[config.mk]
export PLATFORM = asap7
export DESIGN_NAME = alsu_sequencer
export DESIGN_NICKNAME = d
export VERILOG_FILES = /design/src/rtl/alsu_sequencer.sv
export SDC_FILE = /design/constraint.sdc
export NUM_CORES = 1
export LEC_CHECK = 0
export BUFFER_PORTS_ARGS = -buffer_cell BUFx2_ASAP7_75t_R
export CORE_ASPECT_RATIO = 0.9
export CORE_MARGIN = 3
export CORE_UTILIZATION = 35
export CORNER = WC
export CTS_CLUSTER_SIZE = 14
export DETAILED_ROUTE_END_ITERATION = 8
export GPL_TIMING_DRIVEN = 0
export RECOVER_POWER = 25
export SLEW_MARGIN = 25
export SYNTH_ARGS = -nofsm -noshare
export SYNTH_HDL_FRONTEND = slang
export SYNTH_SLANG_ARGS = --single-unit
[constraint.sdc]
# times in ps, capacitances in fF
create_clock -name clk -period 400 [get_ports clk]
set_clock_uncertainty 10 [all_clocks]
set_input_delay 60 -clock clk [delete_from_list [all_inputs] [get_ports clk]]
set_output_delay 60 -clock clk [all_outputs]
set_load 2 [all_outputs]
[src/rtl/alsu_sequencer.sv]
// Shares one ALSU between two command requesters: arbitrate, hold operands for the ALSU latency, return the result.
// Define ALSU_SEQ_ERR_CHK_EN to reject illegal commands with rsp_err instead of issuing them.
module alsu_sequencer #(
   parameter int ALSU_LAT  = 2,
   parameter int PRIO_MODE = 0
) (
   input  logic              clk,
   input  logic              rst,
   input  logic              req0_valid,
   output logic              req0_ready,
   input  logic [15:0]       req0_cmd,
   input  logic              req1_valid,
   output logic              req1_ready,
   input  logic [15:0]       req1_cmd,
   output logic              rsp_valid,
   input  logic              rsp_ready,
   output logic              rsp_id,
   output logic signed [5:0] rsp_data,
   output logic              rsp_err,
   output logic signed [2:0] alsu_A,
   output logic signed [2:0] alsu_B,
   output logic [2:0]        alsu_opcode,
   output logic              alsu_cin,
   output logic              alsu_serial_in,
   output logic              alsu_red_op_A,
   output logic              alsu_red_op_B,
   output logic              alsu_bypass_A,
   output logic              alsu_bypass_B,
   output logic              alsu_direction,
   input  logic signed [5:0] alsu_out,
   output logic              busy
);
   typedef enum logic [1:0] {IDLE, WAIT, RESP} state_t;

   state_t      state;
   state_t      state_next;
   logic [2:0]  cnt;
   logic        last_grant;
   logic [15:0] issued;
   logic        any_req;
   logic        grant;
   logic        grant_id;
   logic [15:0] grant_cmd;
   logic        cmd_bad;

   // last_grant==1 means requester 1 won last, so requester 0 takes the next tie.
   assign any_req   = req0_valid | req1_valid;
   assign grant_id  = (req0_valid && req1_valid) ? ((PRIO_MODE == 1) ? 1'b0 : ~last_grant)
                                                  : req1_valid;
   assign grant_cmd = grant_id ? req1_cmd : req0_cmd;

`ifdef ALSU_SEQ_ERR_CHK_EN
   assign cmd_bad = (grant_cmd[15:13] >= 3'd6) ||
                    ((grant_cmd[4] | grant_cmd[3]) && (grant_cmd[15:13] > 3'd1));
`else
   assign cmd_bad = 1'b0;
`endif

   always_ff @(posedge clk or negedge rst) begin
      if (!rst) state <= IDLE;
      else      state <= state_next;
   end

   always_comb begin
      state_next = state;
      grant      = 1'b0;
      req0_ready = 1'b0;
      req1_ready = 1'b0;
      case (state)
         IDLE: begin
            if (any_req) begin
               grant      = 1'b1;
               req0_ready = ~grant_id;
               req1_ready = grant_id;
               state_next = cmd_bad ? RESP : WAIT;
            end
         end
         WAIT:    if (cnt == 3'd0) state_next = RESP;
         RESP:    if (rsp_ready)   state_next = IDLE;
         default: state_next = IDLE;
      endcase
   end

   always_ff @(posedge clk or negedge rst) begin
      if (!rst) begin
         cnt        <= 3'd0;
         last_grant <= 1'b1;
         issued     <= 16'd0;
         rsp_valid  <= 1'b0;
         rsp_id     <= 1'b0;
         rsp_data   <= 6'sd0;
      end else begin
         case (state)
            IDLE: begin
               if (grant) begin
                  last_grant <= grant_id;
                  rsp_id     <= grant_id;
                  if (cmd_bad) begin
                     rsp_valid <= 1'b1;
                     rsp_data  <= 6'sd0;
                  end else begin
                     issued <= grant_cmd;
                     cnt    <= 3'(ALSU_LAT - 1);
                  end
               end
            end
            WAIT: begin
               if (cnt == 3'd0) begin
                  rsp_valid <= 1'b1;
                  rsp_data  <= alsu_out;
               end else begin
                  cnt <= cnt - 3'd1;
               end
            end
            RESP:    if (rsp_ready) rsp_valid <= 1'b0;
            default: ;
         endcase
      end
   end

`ifdef ALSU_SEQ_ERR_CHK_EN
   logic err;
   always_ff @(posedge clk or negedge rst) begin
      if (!rst)                           err <= 1'b0;
      else if (state == IDLE && grant)    err <= cmd_bad;
      else if (state == RESP && rsp_ready) err <= 1'b0;
   end
   assign rsp_err = err;
`else
   assign rsp_err = 1'b0;
`endif

   // Operands stay on the ALSU after the response so shift/rotate inputs never glitch.
   assign alsu_opcode    = issued[15:13];
   assign alsu_A         = issued[12:10];
   assign alsu_B         = issued[9:7];
   assign alsu_cin       = issued[6];
   assign alsu_serial_in = issued[5];
   assign alsu_red_op_A  = issued[4];
   assign alsu_red_op_B  = issued[3];
   assign alsu_bypass_A  = issued[2];
   assign alsu_bypass_B  = issued[1];
   assign alsu_direction = issued[0];
   assign busy           = (state != IDLE);
endmodule

# Word level (Yosys, flattened, before mapping)
# Index checks and enable logic that the tools add are counted.
# totals
out_inout_bits	28
inputBits	43
regBits	30
# classes
bitwise_logic	3
eq_ne	7
n_reduce_logical	11
n_addsub	1
n_mux	18
# op_table
cell	count
$mux W16	1
$ne A2 B2 Y1 const B	5
$mux W1	9
$reduce_and A3 Y1	3
$mux W2	3
$mux W3	2
$pmux W2 S3	1
$pmux W3 S2	1
$reduce_bool A2 Y1	3
$reduce_and A2 Y1	2
$logic_not A3 Y1	1
$sub A3 B1 Y3 const B	1
$eq A2 B1 Y1 const B	1
$eq A2 B2 Y1 const B	1
$logic_not A2 Y1	1
$not A1 Y1	2
$pmux W1 S2	1
$logic_and A1 B1 Y1	1
$or A1 B1 Y1	1

# Longest topological paths before layout
# Gate-level depths: netlist of the first run.
# depth
depth_word	5
ltp_mapped	6

# Least setup slack after synthesis of the first run
# OpenSTA, ideal clock, no wires.
# synth_timing
kind	reg2reg
start	register state[1]
end	register issued[10]
path_slack_ps	21.7
arrival_time_ps	355.3
setup_time_ps	13.0
period_less_slack_ps	378.3
path_buffers	2
stages_incl_launch_ff	7
path_cell_list	DFFASRHQNx1 AND2x4 OA211x2 BUFx6f BUFx12f AND2x2 AO221x1
# synth_between
elab_chain_cells	3
# synth_rtl
element	line	rtl
start, declared	35	state_t state;
start signal, assigned	61	else state <= state_next;
$logic_not A2 Y1 (*)	69, 93	
$mux W1	69	case (state)
$reduce_and A2 Y1 (no line) (*)	-	
end signal, assigned	102	issued <= grant_cmd;
end, declared	39	logic [15:0] issued;
# Every way passes the cells marked *; elsewhere a longest branch is shown, timed or not.
# A chain may end at the register's enable or synchronous reset.

# Final worst setup path of the first run
# layout_timing
start	register state[1]
end	register issued[1]
# The elaborated chain is that of the path after synthesis.

==> flow_summary.ini, run 1 <==
[outcome]
outcome = finished clean

[placed_design]
placed_area_um2 = 29.0
portBuffers = 69
place_congestion = 0.527
dp_hpwl_um = 497
dp.cells = 294

[detailed_routing]
drc = 0
route.m4.wl_um = 130
drt-total-wl_um = 620
ant_nets = 0
post_drt_via_cell_ratio = 5.63
wl_m2_um = 195
drt_iter0_markers = 57
dr.pass1.iters = 4
num_vias = 1762
dr_wl_m3_um = 213
wire_per_inst_um = 1.98

[yosys]
synth_area_um2 = 21.2
ys_types = 22
synth-async-reset-ratio_pct = 100
synth.top_cells.by_area = DFFASRHQNx1 54%, AO221x1 10%, INVx1 7.0%
syn-instance-count = 144
synth_top_area_share_pct = 53.7
yosys_most_used_dff = DFFASRHQNx1
synth_most_common_cell = INVx1
synth_top_area_cell = DFFASRHQNx1
ys.warnings.count = 1
syn_avg_cell_area_um2 = 0.147
netlist_top_cells_count = 34 x INVx1, 30 x DFFASRHQNx1, 16 x AND2x2, 15 x AO221x1, 11 x AO21x1
synth-seq-cells = 30
synth_seq_area_share_pct = 53.7

[worst_setup_path]
worstPathMaxFanout = 10
slowest_delay_ps = 108
cp_top_family = flip-flops
r2r_cells = 6
worst_setup_path_start_kind = flop
critPathSlowestCell = DFFASRHQNx1
path_cells = AND2x4 -> OA211x2 -> BUFx3 -> BUFx2 -> AND2x2 -> AO221x1
end_kind = flop
cp.arrival_ps = 447
critPathBufInv = 2
path_class = flop to flop
crit_cells = 6
required_ps = 457

[sta]
finalCritPeriodShare_pct = 97.5
timing.fmax_mhz = 2560
rsz0062_at_grt = true
relSlewSlack_pct = 36.2
timing_max_transition_violations_final = 0
tightest_slew_ps = 204
setup_viol = 0
hold_violations = 0
period_minus_slack_ps = 390

[cts]
cts_made_buffers = 5
clockBufferDepth = 2
clk_pin_slew_ps = 47
root_buffer = BUFx2
cts.sinks = 30
clk_latency_ps = 75
htree_levels = 2
cts_tree = done

[global_route]
grt.overflow.total = 0
grt_max_degree = 31
grt_usage_pct = 3.86
grt_pass1_wl_um = 896
first_global_vias = 1617

[final_layout]
diodes = 0
utilization_pct = 53.3
layout.nets = 303
syn2layout_area_growth_pct = 44.0
drive_above_1_share_pct = 47.1
final_cells = 313
stdcell_area_um2 = 30.5

[floorplanning]
die_area_um2 = 190
die_w_um = 14.2
initial_core_util_pct = 37.0
die_y_um = 13.4
rows = 26
ios = 71
coreArea_um2 = 57.2

[pwr]
fin_total_pwr_mw = 0.359
pwr_density_cell_nw_per_um2 = 11800
p_leak_nw = 289
ir_drop_v = 0.00215

[run]
drv_cap = 0

[hold_path]
hold_class = input pin to async pin
==> area by class of cell <==
type	count	area, um^2
clock buffers	8	0.816
well taps	52	1.52
repair buffers	83	6.08
plain buffers	5	0.379
multi-input cells	70	7.48
tie cells	31	1.36
flip-flops and latches	30	11.4
inverters	34	1.50
fillers	353	26.7
==> worst paths after layout <==
kind	from	endpoint	slack, ps
worst max-delay path	state[1]	issued[1]	10
worst min-delay path	rst	issued[11]	0.8
worst max register to register	state[1]	issued[1]	10
worst min register to register	rsp_id	rsp_id	91
max in group asynchronous	rst	last_grant	281
min in group clk	req1_cmd[12]	issued[12]	6
==> metrics by stage <==
stage / setup slack (ps) / TNS (ps) / hold WS [ps]
6_report: 9.93 / 0 / 0.790
5_1_grt: -2.84 / -2.84 / 0.0355
4_1_cts: 1.56 / 0 / 4.25
3_5_place_dp: 0.868 / 0 / 87.7
3_3_place_gp: -0.761 / -0.761 / 88.2
2_1_floorplan: 21.7 / 0 / 7.16
==> routing by layer <==
layer | up-vias | track usage, % | share of wire [%]
M1 | 665 | - | -
M2 | 915 | 6.62 | 31
M7 | - | 0 | 0
M6 | 0 | 0 | 0
M5 | 0 | 2.99 | 13
M3 | 129 | 5.57 | 34
M4 | 53 | 4.49 | 21
==> report_power, final <==
group          switching (mW)  total (mW)  internal (mW)
Clock                  0.0233      0.0498         0.0265
Sequential             0.0139       0.128          0.114
Combinational          0.0934       0.182         0.0882
Total                   0.131       0.359          0.228
==> flip-flops by register name, indices dropped and copies added, names as in the netlist <==
register    count
cnt             3
issued         16
last_grant      1
rsp_data        6
rsp_id          1
rsp_valid       1
state           2
==> what timing repair did <==
item,in CTS,in global routing
endpoints found under the setup margin,6,10
hold buffers,6,3
resized for setup,1,4
endpoints found under the hold margin,6,3
setup buffers,5,0
cloned,0,0
pin swaps,2,0
==> layout by cell type, fill, tap and decap left out, types with 2 or more instances in the layout <==
master and n:
OA211x2 3, AND2x2 15, AO221x1 15, AND3x1 3, TIEHIx1 30, BUFx3 3
NAND2x1 2, BUFx2 91, OAI21x1 2, OR2x2 2, NOR2x1 7, DFFASRHQNx1 30
OA21x2 3, AO21x1 11, INVx1 33, OR3x1 2
==> cells by family after synthesis <==
logic type,after synthesis,synth area share [%]
simple gates,33,13.9
flops,30,53.7
compound gates,37,21.0
other cells,2,0.413
buf+inv,42,11.0
No activity file was read; power rests on OpenSTA's default activity.
==> run 2: changes to the inputs <==
--- a/config.mk
+++ b/config.mk
@@ -13,6 +13,7 @@
 export CTS_CLUSTER_SIZE = 14
 export DETAILED_ROUTE_END_ITERATION = 8
 export GPL_TIMING_DRIVEN = 0
+export MAX_ROUTING_LAYER = M5
 export RECOVER_POWER = 25
 export SLEW_MARGIN = 25
 export SYNTH_ARGS = -nofsm -noshare
==> run 2 against run 1 <==
Final area stayed put. Core utilization stayed put. Global-route usage is 1.2 points higher. Die area stayed put. Count of clock-buffer cells in the layout stayed put. Largest power group unchanged. Combinational power hardly changed. Non-clock buffer count stayed put. Setup slack better by 0.14 ps. Register-to-register slack hardly changed.
==> flow_summary.ini, run 2 (synthesized netlist as in run 1, its figures left out) <==
[detailed_routing]
drt_iter0_markers = 65
drt-total-wl_um = 622
post_drt_via_cell_ratio = 5.59
dr.pass1.iters = 4
num_vias = 1749
wire_per_inst_um = 1.99
drc = 0
ant_nets = 0

[placed_design]
portBuffers = 69
place_congestion = 0.562
dp_hpwl_um = 497
place_ws_ps = 0.804

[sta]
hold_violations = 0
setup_tns_ps = 0
timing_max_transition_violations_final = 0
fin_ws_ps = 10.1
period_minus_slack_ps = 390
holdWs_ps = 1.98
relSlewSlack_pct = 36.1
setup_viol = 0
tightest_slew_ps = 204
rsz0062_at_grt = true
timing.fmax_mhz = 2560
finalCritPeriodShare_pct = 97.5

[worst_setup_path]
worstPathMaxFanout = 10
startpoint = state[1]
path_class = flop to flop
worst_setup_path_start_kind = flop
required_ps = 457
reg2reg_from = state[1]
r2r_slack_ps = 10
r2r_cells = 6
cp.arrival_ps = 447
r2r-end = issued[1]
end_kind = flop

[hold_path]
hold_class = input pin to async pin

[floorplanning]
rows = 26
ios = 71
coreArea_um2 = 57.2
die_w_um = 14.2
die_area_um2 = 190
die_y_um = 13.4
initial_core_util_pct = 37.0

[cts]
cts.sinks = 30
clockBufferDepth = 2
clk_latency_ps = 75
cts_tree = done
htree_levels = 2
cts_made_buffers = 5
root_buffer = BUFx2
clk_pin_slew_ps = 46

[global_route]
first_global_vias = 1591
grt_usage_pct = 5.03
grt_max_degree = 31
grt_pass1_wl_um = 903
grt.overflow.total = 0

[final_layout]
largest_reg_flops = 16
syn2layout_area_growth_pct = 44.0
top_register = issued
layout.nets = 303
drive_above_1_share_pct = 47.1
diodes = 0
final_cell_mix = 91 x BUFx2, 33 x INVx1, 30 x DFFASRHQNx1, 30 x TIEHIx1
layout_commonest_cell = BUFx2
largest_registers = issued (16), rsp_data (6), cnt (3)

[pwr]
ir_drop_v = 0.00214
switching_power_mw = 0.131
pwr_density_cell_nw_per_um2 = 11800
fin_total_pwr_mw = 0.360
p_comb_share_pct = 50.7
intPower_mw = 0.228
p_sw_share_pct = 36.4
seq_power_share_pct = 35.5
clkPwrFrac_pct = 13.8
p_leak_nw = 289

[run]
drv_cap = 0

[outcome]
outcome = finished clean
-- run 2: repair_timing --
item                                    CTS  global route
hold buffers                              6             3
hold endpoints to repair                  6             3
endpoints found under the setup margin    6            10
setup buffers                             5             0
pin swaps                                 2             0
resized for setup                         1             4
-- run 2: final cells by class --
| type | instances | area (um^2) |
|---|---|---|
| fillers | 353 | 26.7 |
| flip-flops and latches | 30 | 11.4 |
| multi-input cells | 70 | 7.48 |
| repair buffers | 83 | 6.08 |
| well taps | 52 | 1.52 |
| inverters | 34 | 1.50 |
| tie cells | 31 | 1.36 |
| clock buffers | 8 | 0.816 |
| plain buffers | 5 | 0.379 |
-- run 2: power groups by stage --
stage          logic, mW  clock network (mW)  registers (mW)
2_1_floorplan      0.124                   0           0.129
3_3_place_gp       0.180                   0           0.130
3_5_place_dp       0.181                   0           0.131
4_1_cts            0.184              0.0502           0.128
5_1_grt            0.195              0.0528           0.129
6_report           0.182              0.0497           0.128
-- run 2: how the worst max path moves through the flow --
stage                   to  slack [ps]  cells past startpoint
4_1_cts        rsp_data[1]           2                      5
5_1_grt         req1_ready          -3                      4
2_1_floorplan   issued[10]          22                      6
3_3_place_gp    req0_ready        -0.8                      5
6_report         issued[1]          10                      6
3_5_place_dp    req0_ready         0.8                      5
-- run 2: stage by stage --
stage / util (%) / cells / cell area (um^2)
2_1_floorplan: - / 173 / 22.5
3_3_place_gp: 50.7 / 294 / 29.0
3_5_place_dp: 50.7 / 294 / 29.0
4_1_cts: 52.8 / 310 / 30.2
5_1_grt: 53.3 / 313 / 30.5
6_report: 53.3 / 313 / 30.5
-- run 2: critical path, stage by stage (launching register included) --
cell and delay, ps:
DFFASRHQNx1 108, AND2x4 42, OA211x2 57, BUFx3 42
BUFx2 43, AND2x2 34, AO221x1 45
-- run 2: layer usage --
metal | part of all wire, % | track usage, % | wire length (um)
M7 | 0 | - | 0
M6 | 0 | - | 0
M5 | 11 | 2.55 | 67
M4 | 17 | 3.69 | 104
M3 | 36 | 5.83 | 225
M2 | 36 | 7.44 | 225
